==> config.mk <==
export PLATFORM = ihp-sg13g2
export DESIGN_NAME = snd_arb_rr
export DESIGN_NICKNAME = d
export VERILOG_FILES = /design/src/rtl/snd_arb_rr.sv
export SDC_FILE = /design/constraint.sdc
export NUM_CORES = 1
export LEC_CHECK = 0
export ABC_AREA = 1
export ABC_CLOCK_PERIOD_IN_PS = 4500
export BUFFER_PORTS_ARGS = -buffer_cell sg13g2_buf_4
export CORE_AREA = 18 18 158 161
export CTS_CLUSTER_DIAMETER = 150
export CTS_CLUSTER_SIZE = 5
export DETAILED_ROUTE_END_ITERATION = 8
export DIE_AREA = 0 0 176 179
export GPL_ROUTABILITY_DRIVEN = 0
export GPL_TIMING_DRIVEN = 1
export PLACE_DENSITY = 0.88
export SLEW_MARGIN = 10
export SYNTH_ARGS = -nofsm -noshare
export SYNTH_HDL_FRONTEND = slang
export SYNTH_SLANG_ARGS = --single-unit
==> constraint.sdc <==
create_clock -name clk -period 4.5 [get_ports clk]
set_clock_uncertainty 0.05 [all_clocks]
set_input_delay 0.45 -clock clk [delete_from_list [all_inputs] [get_ports clk]]
set_output_delay 0.45 -clock clk [all_outputs]
set_load 0.1 [all_outputs]
==> src/rtl/snd_arb_rr.sv <==
// snd_arb_rr: round-robin send arbiter between NFIFO channel FIFOs and a
// GTP transmitter. One block of winlen+3 words is sent per grant, with a
// comma between blocks and while idle. A trigger request pre-empts
// everything for the cycle it is asserted and emits CH_TRIG.
//
// Optional build macro: SND_ARB_STALL_TIMEOUT_EN
//   defined   - a stalled block is aborted after STALL_MAX data-less cycles
//               and err pulses for one cycle.
//   undefined - a stalled block waits indefinitely; err is tied low.
module snd_arb_rr #(
    parameter int              NFIFO     = 17,
    parameter int              DW        = 16,
    parameter int              LENW      = 9,
    parameter logic [DW-1:0]   CH_COMMA  = 16'h00BC,
    parameter logic [DW-1:0]   CH_TRIG   = 16'h801C,
    parameter int              STALL_MAX = 255
) (
    input  logic                  clk,
    input  logic                  rst_n,
    output logic [NFIFO-1:0]      arb_want,
    input  logic [NFIFO-1:0]      fifo_have,
    input  logic [NFIFO*DW-1:0]   datain,
    input  logic [NFIFO-1:0]      chan_mask,
    input  logic [LENW-1:0]       winlen,
    input  logic                  trig,
    output logic [DW-1:0]         dataout,
    output logic                  kchar,
    output logic                  busy,
    output logic                  err
);

    localparam int              PW = $clog2(NFIFO);
    localparam logic [PW:0]     NF = (PW+1)'(NFIFO);
    localparam logic [PW-1:0]   LAST_CH = PW'(NFIFO - 1);

    typedef enum logic [1:0] {
        IDLE = 2'd0,
        DATA = 2'd1,
        GAP  = 2'd2
    } state_t;

    state_t              state;
    logic [PW-1:0]       ptr;
    logic [PW-1:0]       sel;
    logic [LENW:0]       towrite;

    // Search helpers: eligible channels rotated so that ptr sits at bit 0.
    logic [NFIFO-1:0]    elig;
    logic [2*NFIFO-1:0]  elig_dbl;
    logic [NFIFO-1:0]    rot;
    logic                found;
    logic [PW-1:0]       off;
    logic [PW:0]         cand_sum;
    logic [PW-1:0]       cand;

    logic                have_sel;
    logic [DW-1:0]       data_sel;
    logic [PW-1:0]       next_ptr;
    logic                last_word;
    logic [NFIFO-1:0]    sel_onehot;

    assign elig     = chan_mask & fifo_have;
    assign elig_dbl = {elig, elig} >> ptr;
    assign rot      = elig_dbl[NFIFO-1:0];

    // Lowest set bit of the rotated vector is the first eligible channel at or after ptr.
    always_comb begin
        // NOTE: defaults first so every path assigns found/off and no latch is inferred.
        found = 1'b0;
        off   = '0;
        for (int k = NFIFO - 1; k >= 0; k--) begin
            if (rot[k]) begin
                found = 1'b1;
                off   = k[PW-1:0];
            end
        end
    end

    assign cand_sum   = {1'b0, ptr} + {1'b0, off};
    assign cand       = (cand_sum >= NF) ? PW'(cand_sum - NF) : cand_sum[PW-1:0];

    assign have_sel   = fifo_have[sel];
    assign data_sel   = datain[DW*int'(sel) +: DW];
    assign next_ptr   = (sel == LAST_CH) ? '0 : sel + 1'b1;
    assign last_word  = (towrite == (LENW+1)'(1));
    assign sel_onehot = {{(NFIFO-1){1'b0}}, 1'b1} << sel;

    // Read request is only raised while a block is open and no trigger pre-empts it.
    assign arb_want   = (state == DATA && !trig) ? sel_onehot : '0;
    assign busy       = (state != IDLE);

`ifdef SND_ARB_STALL_TIMEOUT_EN
    logic [7:0] stall;
    logic       stall_abort;
    logic       err_q;

    assign stall_abort = (state == DATA) && !trig && !have_sel &&
                         (stall == 8'(STALL_MAX - 1));
    assign err = err_q;

    // Saturating count of data-less cycles inside a block; pulses err on abort.
    always_ff @(posedge clk or negedge rst_n) begin
        if (!rst_n) begin
            stall <= '0;
            err_q <= 1'b0;
        end else begin
            err_q <= stall_abort;
            if (!trig) begin
                if (state == IDLE || (state == DATA && (have_sel || stall_abort))) begin
                    stall <= '0;
                end else if (state == DATA && stall != 8'hFF) begin
                    stall <= stall + 8'd1;
                end
            end
        end
    end
`else
    assign err = 1'b0;
    wire unused_stall_cfg = |STALL_MAX;
`endif

    // Arbitration FSM with registered GTP word; trig freezes all state for its cycle.
    always_ff @(posedge clk or negedge rst_n) begin
        if (!rst_n) begin
            state   <= IDLE;
            ptr     <= '0;
            sel     <= '0;
            towrite <= '0;
            dataout <= CH_COMMA;
            kchar   <= 1'b1;
        end else if (trig) begin
            // NOTE: non-blocking assignments keep every register sampling pre-edge values.
            dataout <= CH_TRIG;
            kchar   <= 1'b1;
        end else begin
            dataout <= CH_COMMA;
            kchar   <= 1'b1;
            unique case (state)
                IDLE: begin
                    if (found) begin
                        sel     <= cand;
                        towrite <= {1'b0, winlen} + (LENW+1)'(3);
                        state   <= DATA;
                    end
                end
                DATA: begin
                    if (have_sel) begin
                        dataout <= data_sel;
                        kchar   <= 1'b0;
                        towrite <= towrite - 1'b1;
                        if (last_word) begin
                            ptr   <= next_ptr;
                            state <= GAP;
                        end
`ifdef SND_ARB_STALL_TIMEOUT_EN
                    end else if (stall_abort) begin
                        ptr   <= next_ptr;
                        state <= GAP;
`endif
                    end
                end
                GAP: begin
                    state <= IDLE;
                end
                default: begin
                    state <= IDLE;
                end
            endcase
        end
    end

endmodule
==> metrics.cfg, run 1 <==
[routing]
wirelength_um = 42300
wirelength_metal2_um = 19800
wl_per_cell_um = 31.7
num_vias = 8609
routed_via_density = 6.46
dr.pass1.iters = 5
drt_iter0_drc = 728
wl_metal4_um = 3530
ant_nets = 0
dr_wl_metal3_um = 18700
drc_errors = 0

[clock_network]
clk_pin_slew_ns = 0.03
cts_resized = 0
cts_made_buffers = 9
cts-root-buf = buf_8
clk_latency_ns = 0.17
cts_htree_levels = 3
postCtsSetupBuffers = 0
ctsLongestPathBuffers = 2
clock-sinks = 39
hold_buffers = 0
cts_tree = done

[logic_synthesis]
syn-cell-area_um2 = 10100
synthTopCellsByArea = dfrbpq_1 19%, nand3_1 13%, nand2_1 12%, a22oi_1 12%, a21oi_1 7.4%
ys.flop_type = dfrbpq_1
ys_warn_count = 1
synth_fp_nets = 1266
synth.distinct_cells = 35
synth_top_area_cell = dfrbpq_1
yosysSeqAreaShare_pct = 18.9
synth_seq_cells = 39
syn_area_per_cell_um2 = 10.7
syn_inst = 948
yosys.area.top_type_share_pct = 18.9

[floorplan]
die-area_um2 = 31500
fp.dieH_um = 179
rows = 37
core-area_um2 = 19500
tapCellCount = 0
start_util_pct = 51.8
io_pins = 354
fp.dieW_um = 176

[power_and_ir_drop]
peakVddDrop_uv = 8160
powerDensity_nw_per_um2 = 206
p_leak_uw = 0.385

[worst_hold_path]
hp-start = state[1]$_DFFE_PN0P_
hp-class = reg2reg
hold_depth = 2
min_to = state[1]$_DFFE_PN0P_

[final_layout]
layout_common_cells = 352 x buf_4, 172 x nand2_1, 145 x nand3_1
drive_gt1_share_pct = 30.8
seq_area_um2 = 1910
fillCellCount = 926
syn2layout_area_growth_pct = 52.3
final_core_util_pct = 78.9
final_cells = 1333
antenna_cells = 0
multiInputGateArea_um2 = 7050
fin_nets = 1652
final_common_cell = buf_4

[setup_path]
critPathKind = reg2reg
timing.rr.end = sel[0]$_DFFE_PN0P_
max_stage_delay_ns = 0.29
crit_arrival_ns = 2.98
crit_top_cell = nand2_2
cp-end-kind = flip-flop
regToRegSetupSlack_ns = 1.51
critPathSlowestCell = dfrbpq_1
required_ns = 4.49
reg2reg_depth = 32
r2r_start = ptr[0]$_DFFE_PN0P_
startpoint_type = flip-flop
path_max_fanout = 6

[placement]
port_buffers = 352
placed_cells = 1323
dp_hpwl_um = 37600

[grt]
antenna_found_initial = 0
gr-total-overflow = 0
grt_max_degree = 9
grt_pass1_wl_um = 61800
grt_pass1_vias = 8187
gr-usage-all-layers_pct = 18.0

[sta]
finalHoldViolCount = 0
tightest_slew_ns = 0.310
rsz0062_at_grt = no
final-max-slew-violation-count = 0
fin_crit_sh_pct = 66.4
finalSetupTns_ns = 0
drv_fanout = 0
slew-limit-headroom_pct = 87.6
setup_violations = 0
fin_crit_ns = 2.99
clock.fmax_mhz = 335

[run]
drv_cap = 0

[outcome]
status = completed

==> state kept, by name, indices dropped and copies added (netlist names) <==
name and flops:
dataout 16, kchar 1, ptr 5, sel 5, state 2, towrite 10
==> power breakdown <==
group	internal (uW)	switching, uW
Combinational	813	1440
Sequential	635	49.6
Clock	147	86.2
==> layout make-up <==
cell class | instances | share of cell area [%]
Clock buffer | 9 | 1.38
Clock inverter | 1 | 0.0353
Inverter | 69 | 2.63
Multi-Input combinational cell | 763 | 45.7
Sequential cell | 39 | 12.4
Tie cell | 1 | 0.0471
Timing Repair Buffer | 451 | 37.8
==> cell families after synthesis <==
family	share of synthesized area, %
other	0.0717
buffers and inverters	11.4
XOR/XNOR	1.29
AO/OA/AOI/OAI	27.7
multiplexers	0.556
flip-flops	18.9
AND/OR/NAND/NOR	40.1
==> how the worst max path moves through the flow <==
stage                  startpoint                endpoint  slack [ns]  cells after the start
2_1_floorplan       chan_mask[13]      sel[2]$_DFFE_PN0P_        2.05                     28
3_3_place_gp   ptr[0]$_DFFE_PN0P_      sel[2]$_DFFE_PN0P_        1.67                     32
3_5_place_dp   ptr[0]$_DFFE_PN0P_  towrite[5]$_DFFE_PN0P_        1.57                     21
4_1_cts        ptr[0]$_DFFE_PN0P_  towrite[6]$_DFFE_PN0P_        1.56                     21
5_1_grt        ptr[0]$_DFFE_PN0P_      sel[2]$_DFFE_PN0P_        1.21                     33
6_report       ptr[0]$_DFFE_PN0P_      sel[0]$_DFFE_PN0P_        1.51                     32
==> synth_stat cells, types with 18 or more instances <==
| cell type | n |
|---|---|
| nand2_2 | 26 |
| nand4_1 | 19 |
| buf_1 | 61 |
| a21oi_1 | 82 |
| inv_1 | 61 |
| and2_1 | 18 |
| nand3_1 | 145 |
| a21o_1 | 20 |
| nand2_1 | 172 |
| nor3_1 | 19 |
| o21ai_1 | 46 |
| nor2_1 | 52 |
| dfrbpq_1 | 39 |
| a22oi_1 | 110 |
==> routing by layer <==
metal | up-vias | GRT usage (%) | share of wire [%]
Metal5 | - | 0.224 | 0.59
Metal3 | 458 | 27.5 | 44
Metal4 | 26 | 1.10 | 8.3
Metal1 | 4130 | - | -
Metal2 | 3995 | 45.5 | 47
==> worst max-delay path: cells and delay by family, from the launching register on <==
family	cells	cell delay, ns
AOI/OAI and AO/OA	2	0.19
buffers and inverters	3	0.42
DFF	1	0.29
and+or+nand+nor	27	1.91
==> per-stage QoR <==
stage                     hold WS (ns)  area, um2  setup WS (ns)  total power, uW
after floorplan                  0.241      10100           2.05             2220
after global placement           0.258      15200           1.67             2860
after detailed placement         0.262      15200           1.57             2890
after CTS                        0.271      15400           1.56             3130
after global routing             0.292      15400           1.21             3390
final                            0.272      15400           1.51             3170
Power figures use the tool's default switching activity.
==> run 2: changes to the inputs <==
Settings changed: ABC_CLOCK_PERIOD_IN_PS 4500 to 2800, CORE_AREA 18 18 158 161 to 18 18 163 166, DIE_AREA 0 0 176 179 to 0 0 181 184, PLACE_DENSITY 0.88 to 0.82.
Clock period 4.5 ns to 2.8 ns, I/O delays scaled along.
==> run 2 against run 1 <==
Final area grew 2.3%; setup slack got worse by 1.5 ns; worst hold slack lost 0.061 ns; combinational power rose by 67%; core utilization down 2.9 points; sequential power is 62% higher; count of clock-buffer cells in the layout unchanged; die area increased by 5.7%; via count up 1.3%; wire length grew 3.2%; largest power group unchanged.
==> metrics.cfg, run 2 (synthesis results as in run 1) <==
[routing]
drc_errors = 0  ; unchanged
num_vias = 8723  ; +1.3%
wirelength_um = 43600  ; +3.2%
wl_per_cell_um = 32.3  ; +1.7%
routed_via_density = 6.45  ; about the same
drt_iter0_drc = 754  ; +3.6%
dr.pass1.iters = 5  ; unchanged
ant_nets = 0  ; unchanged

[clock_network]
cts_tree = done
clk_pin_slew_ns = 0.03  ; about the same
clk_latency_ns = 0.17  ; about the same
hold_buffers = 0  ; unchanged
cts_made_buffers = 9  ; unchanged
cts-root-buf = buf_8
cts_htree_levels = 3  ; unchanged
clock-sinks = 39  ; unchanged
ctsLongestPathBuffers = 2  ; unchanged

[setup_path]
critPathKind = reg2reg
required_ns = 2.79  ; -1.70 ns
crit_arrival_ns = 2.73  ; -0.25 ns
timing.rr.end = sel[4]$_DFFE_PN0P_
r2r_start = ptr[0]$_DFFE_PN0P_
reg2reg_depth = 24  ; -25%
path_max_fanout = 7  ; +1
startpoint_type = flip-flop
regToRegSetupSlack_ns = 0.06  ; -1.45 ns
cp-end-kind = flip-flop

[final_layout]
syn2layout_area_growth_pct = 55.8
max_flop_register = dataout
fin_nets = 1671  ; +1.2%
stdcell_area_um2 = 15800  ; +2.3%
largestRegisters = dataout x16, towrite x10
layout_common_cells = 353 x buf_4, 159 x nand2_1, 145 x nand3_1
largest_reg_flops = 16  ; unchanged
drive_gt1_share_pct = 32.9  ; +2.1 points
antenna_cells = 0  ; unchanged
final_common_cell = buf_4
final_cells = 1352  ; +1.4%

[worst_hold_path]
hp-class = in2reg
hold_depth = 2  ; unchanged
min_to = dataout[2]$_DFF_PN1_
hp-start = datain[258]

[placement]
port_buffers = 352  ; unchanged
dp_slack_ns = 0.0570  ; -1.52 ns
dpl-instance-area_um2 = 15200  ; +0.33%
dp_hpwl_um = 37900  ; +0.80%
placed_cells = 1327  ; +0.30%

[power_and_ir_drop]
power.switching_uw = 2620  ; +66%
p_leak_uw = 0.438  ; +14%
sw_frac_of_total_pct = 49.8  ; +0.099 points
seqPwrFrac_pct = 21.1  ; -0.5 points
powerDensity_nw_per_um2 = 333  ; +62%
p_int_uw = 2640  ; +65%
p_clk_share_pct = 7.3  ; about the same
peakVddDrop_uv = 12000  ; +47%
pwr-share-comb_pct = 71.6  ; +0.5 points

[floorplan]
die-area_um2 = 33300  ; +5.7%
start_util_pct = 48.8  ; -3.0 points
rows = 38  ; +2.7%
fp.dieW_um = 181  ; +2.8%
io_pins = 354  ; unchanged
fp.dieH_um = 184  ; +2.8%
tapCellCount = 0  ; unchanged
core-area_um2 = 20800  ; +6.2%

[grt]
grt_pass1_wl_um = 61900  ; +0.21%
gr-total-overflow = 0  ; unchanged
antenna_found_initial = 0  ; unchanged
gr-usage-all-layers_pct = 17.0  ; -1.0 points
grt_max_degree = 9  ; unchanged
grt_pass1_vias = 8194  ; +0.086%

[sta]
slew-limit-headroom_pct = 88.0  ; +0.39 points
tightest_slew_ns = 0.300  ; -0.00985 ns
fin_crit_ns = 2.74  ; -0.249 ns
finalHoldViolCount = 0  ; unchanged
final-max-slew-violation-count = 0  ; unchanged
setup_violations = 0  ; unchanged
worst_slack_ns = 0.0619  ; -1.45 ns
clock.fmax_mhz = 365  ; +9.1%
hold_ws_ns = 0.211  ; -0.0608 ns
fin_crit_sh_pct = 97.8  ; +31 points
rsz0062_at_grt = yes
drv_fanout = 0  ; unchanged

[run]
drv_cap = 0  ; unchanged

[outcome]
status = completed

[run 2: how the worst max path moves through the flow]
stage                            start                  to  slack (ns)  cells past startpoint
global placement    ptr[0]$_DFFE_PN0P_  sel[4]$_DFFE_PN0P_        0.17                     22
detailed placement  ptr[0]$_DFFE_PN0P_  sel[0]$_DFFE_PN0P_        0.06                     26
CTS                 ptr[0]$_DFFE_PN0P_  sel[0]$_DFFE_PN0P_        0.03                     26
floorplan           ptr[0]$_DFFE_PN0P_  sel[2]$_DFFE_PN0P_        0.46                     28
finish              ptr[0]$_DFFE_PN0P_  sel[4]$_DFFE_PN0P_        0.06                     24
global route        ptr[0]$_DFFE_PN0P_  sel[3]$_DFFE_PN0P_       -0.13                     33
[run 2: power groups by stage]
stage               logic (uW)  registers (uW)  clock network (uW)
floorplan                 2360            1200                   0
global placement          3510            1110                   0
detailed placement        3550            1110                   0
CTS                       3570            1100                 389
global route              4080            1120                 410
finish                    3760            1110                 382
[run 2: cell type report]
| cell class | instances | area [um2] |
|---|---|---|
| inverter | 69 | 408 |
| timing repair buffer | 470 | 6100 |
| sequential | 39 | 1910 |
| multi-input combinational | 763 | 7120 |
| fill | 1045 | 4980 |
| clock inverter | 1 | 5.44 |
| tie | 1 | 7.26 |
| clock buffer | 9 | 212 |
[run 2: layer usage]
metal | GRT usage, % | wire length, um
Metal2 | 42.1 | 20500
Metal3 | 26.3 | 19300
Metal4 | 1.16 | 3550
Metal5 | 0.334 | 296
[run 2: through the flow]
stage / total power (uW) / utilization (%) / TNS [ns]
after floorplan: 3560 / - / 0
after global placement: 4620 / 73.5 / 0
after detailed placement: 4660 / 73.5 / 0
after CTS: 5070 / 74.5 / 0
after global routing: 5610 / 76.0 / -0.588
final: 5250 / 76.0 / 0
[run 2: timing repair]
action | CTS | global route
setup buffers | 0 | 15
resized for setup | 0 | 41
endpoints found under the setup margin | 0 | 5
[run 2: worst max-delay path, cell delays in order (launching register included)]
cell and delay, ns:
dfrbpq_2 0.27, buf_2 0.12, nand3_1 0.11, a21oi_1 0.09, or2_1 0.10, inv_1 0.04
o21ai_1 0.15, nand2_1 0.14, o21ai_1 0.07, a22oi_1 0.13, and2_1 0.12, nand2_2 0.05
nand3_1 0.12, nor2b_2 0.13, nand4_1 0.05, nand2_2 0.07, nand2_2 0.05, nor2b_1 0.16
nor2_2 0.09, nand2_2 0.05, buf_1 0.07, nor2_1 0.03, nor2_1 0.14, nand3_1 0.13
o21ai_1 0.07
==> run 3: changes to the inputs <==
Settings changed: MAX_ROUTING_LAYER set to Metal4.
==> run 3 against run 2 <==
Clock power is essentially flat; sequential power about the same; register-to-register slack about the same; maximum frequency is 0.52% lower; core utilization grew 0.17 points; critical path depth did not move; setup slack got worse by 0.014 ns; first-iteration DRC count fell by 0.66%; worst hold slack hardly changed; highest routed layer is now Metal4; combinational power barely moved.
==> metrics.cfg, run 3 (synthesis results as in run 1) <==
[outcome]
status = completed

[sta]
tightest_slew_ns = 0.302  ; +0.00129 ns
finalHoldViolCount = 0  ; unchanged
slew-limit-headroom_pct = 88.0  ; about the same
drv_fanout = 0  ; unchanged
fin_crit_sh_pct = 98.3  ; +0.51 points
clock.fmax_mhz = 363  ; -0.52%
fin_crit_ns = 2.75  ; +0.0144 ns
worst_slack_ns = 0.0476  ; -0.0144 ns
final-max-slew-violation-count = 0  ; unchanged
rsz0062_at_grt = yes
setup_violations = 0  ; unchanged
finalSetupTns_ns = 0  ; unchanged

[setup_path]
critPathSlowestCell = dfrbpq_2
startpoint_type = flip-flop
required_ns = 2.79  ; about the same
max_stage_delay_ns = 0.27  ; about the same
cp-startpoint = ptr[0]$_DFFE_PN0P_
crit_cells = 24  ; unchanged
crit_arrival_ns = 2.74  ; about the same
reg2reg_depth = 24  ; unchanged
crit_buf_inv = 5  ; +2
crit_chain = inv_8 > buf_1 > nand2_1 > nand2_1 > a21o_1 > inv_1 > o21ai_1 > buf_1 > a21oi_1 > nand2_1 > o21ai_1 > and2_1 > and2_1 > nand3_1 > and2_1 > nand2_2 > nor2b_1 > nor2_2 > nand2_2 > buf_1 > nor2_1 > nor2_1 > nand3_1 > o21ai_1
path_max_fanout = 7  ; unchanged
r2r_start = ptr[0]$_DFFE_PN0P_
cp_top_family = simple AND/OR/NAND/NOR gates
cp-end-kind = flip-flop
critPathKind = reg2reg

[final_layout]
final_cells = 1360  ; +0.59%
seq_area_um2 = 1910  ; unchanged
largest_reg_flops = 16  ; unchanged
multiInputGateArea_um2 = 7120  ; about the same
fillCellCount = 1044  ; -0.096%
max_flop_register = dataout
drive_gt1_share_pct = 32.7  ; -0.19 points
syn2layout_area_growth_pct = 56.1
layout_common_cells = 353 x buf_4, 157 x nand2_1, 145 x nand3_1
antenna_cells = 0  ; unchanged
final_common_cell = buf_4
largestRegisters = dataout x16, towrite x10
stdcell_area_um2 = 15800  ; +0.22%
fin_nets = 1679  ; +0.48%

[run]
drv_cap = 0  ; unchanged

[placement]
dp_slack_ns = 0.0570  ; unchanged
dp_hpwl_um = 37900  ; unchanged
placed_cells = 1327  ; unchanged
dpl-instance-area_um2 = 15200  ; unchanged
port_buffers = 352  ; unchanged

[routing]
routed_via_density = 6.41  ; -0.71%
wirelength_um = 43700  ; +0.27%
wl_per_cell_um = 32.2  ; -0.32%
ant_nets = 0  ; unchanged
num_vias = 8712  ; -0.13%
drc_errors = 0  ; unchanged
dr.pass1.iters = 5  ; unchanged
drt_iter0_drc = 749  ; -0.66%

[worst_hold_path]
hp-start = datain[258]
hold_depth = 2  ; unchanged
hp-class = in2reg

[power_and_ir_drop]
p_total_uw = 5280  ; +0.55%
pwr-share-comb_pct = 71.8  ; +0.2 points
peakVddDrop_uv = 12100  ; +0.40%
powerDensity_nw_per_um2 = 334  ; +0.33%
p_leak_uw = 0.436  ; -0.66%
power.switching_uw = 2630  ; +0.67%
seqPwrFrac_pct = 20.9  ; -0.2 points
sw_frac_of_total_pct = 49.9  ; +0.061 points
p_int_uw = 2650  ; +0.43%
p_clk_share_pct = 7.3  ; about the same

[floorplan]
tapCellCount = 0  ; unchanged
io_pins = 354  ; unchanged
rows = 38  ; unchanged
core-area_um2 = 20800  ; unchanged
fp.dieW_um = 181  ; unchanged
die-area_um2 = 33300  ; unchanged
fp.dieH_um = 184  ; unchanged
start_util_pct = 48.8  ; unchanged

[clock_network]
ctsLongestPathBuffers = 2  ; unchanged
clk_pin_slew_ns = 0.03  ; about the same
hold_buffers = 0  ; unchanged
cts-root-buf = buf_8
cts_htree_levels = 3  ; unchanged
clock-sinks = 39  ; unchanged
cts_tree = done
cts_made_buffers = 9  ; unchanged
clk_latency_ns = 0.17  ; about the same

[grt]
grt_max_degree = 9  ; unchanged
antenna_found_initial = 0  ; unchanged
grt_pass1_wl_um = 62400  ; +0.84%
grt_pass1_vias = 8240  ; +0.56%
gr-total-overflow = 0  ; unchanged
gr-usage-all-layers_pct = 23.6  ; +6.7 points

-- run 3: cell count changes in the layout (fill, tap and decap cells not counted) --
cell / previous run / this run
buf_1: 108 / 116
nand2_1: 159 / 157
nand2_2: 39 / 41
a21oi_1: 78 / 79
a21oi_2: 10 / 9
buf_16: 1 / 0
buf_8: 14 / 15
nor2_1: 51 / 52
nor2_2: 7 / 6
-- run 3: repair_timing --
item / CTS / global route
setup buffers: 0 / 23
setup endpoints to repair: 0 / 5
gates resized for setup: 0 / 40
hold endpoints to repair: 0 / 0
-- run 3: power groups by stage --
stage	combinational [uW]	clock, uW	sequential (uW)
2_1_floorplan	2360	0	1200
3_3_place_gp	3510	0	1110
3_5_place_dp	3550	0	1110
4_1_cts	3570	389	1100
5_1_grt	4100	411	1120
6_report	3790	384	1110
-- run 3: per-layer routing --
layer | routed length (um) | vias up | GRT usage [%]
Metal1 | - | 4182 | -
Metal2 | 21000 | 4065 | 42.8
Metal3 | 19600 | 465 | 26.6
Metal4 | 3210 | 0 | 0.451
Metal5 | 0 | - | -
-- run 3: cell type report --
type,instances,share of cell area (%)
clock buffer,9,1.34
clock inverter,1,0.0344
inverter,69,2.58
multi-input combinational,763,45.1
sequential,39,12.1
tie,1,0.0459
timing repair buffer,478,38.8
-- run 3: path summary, 6_finish.rpt --
path                                          end  slack [ns]
min reg2reg                  state[0]$_DFFE_PN0P_        0.27
max reg2reg                    sel[4]$_DFFE_PN0P_        0.05
min in group asynchronous  towrite[7]$_DFFE_PN0P_        0.25
max in group asynchronous   dataout[14]$_DFF_PN0_        1.78
max                            sel[4]$_DFFE_PN0P_        0.05
min                          dataout[2]$_DFF_PN1_        0.21
-- run 3: stage by stage --
step | util [%] | hold slack [ns]
after global routing | 76.1 | 0.190
final | 76.1 | 0.212
after detailed placement | 73.5 | 0.268
after global placement | 73.5 | 0.265
after CTS | 74.5 | 0.196
after floorplan | - | 0.241
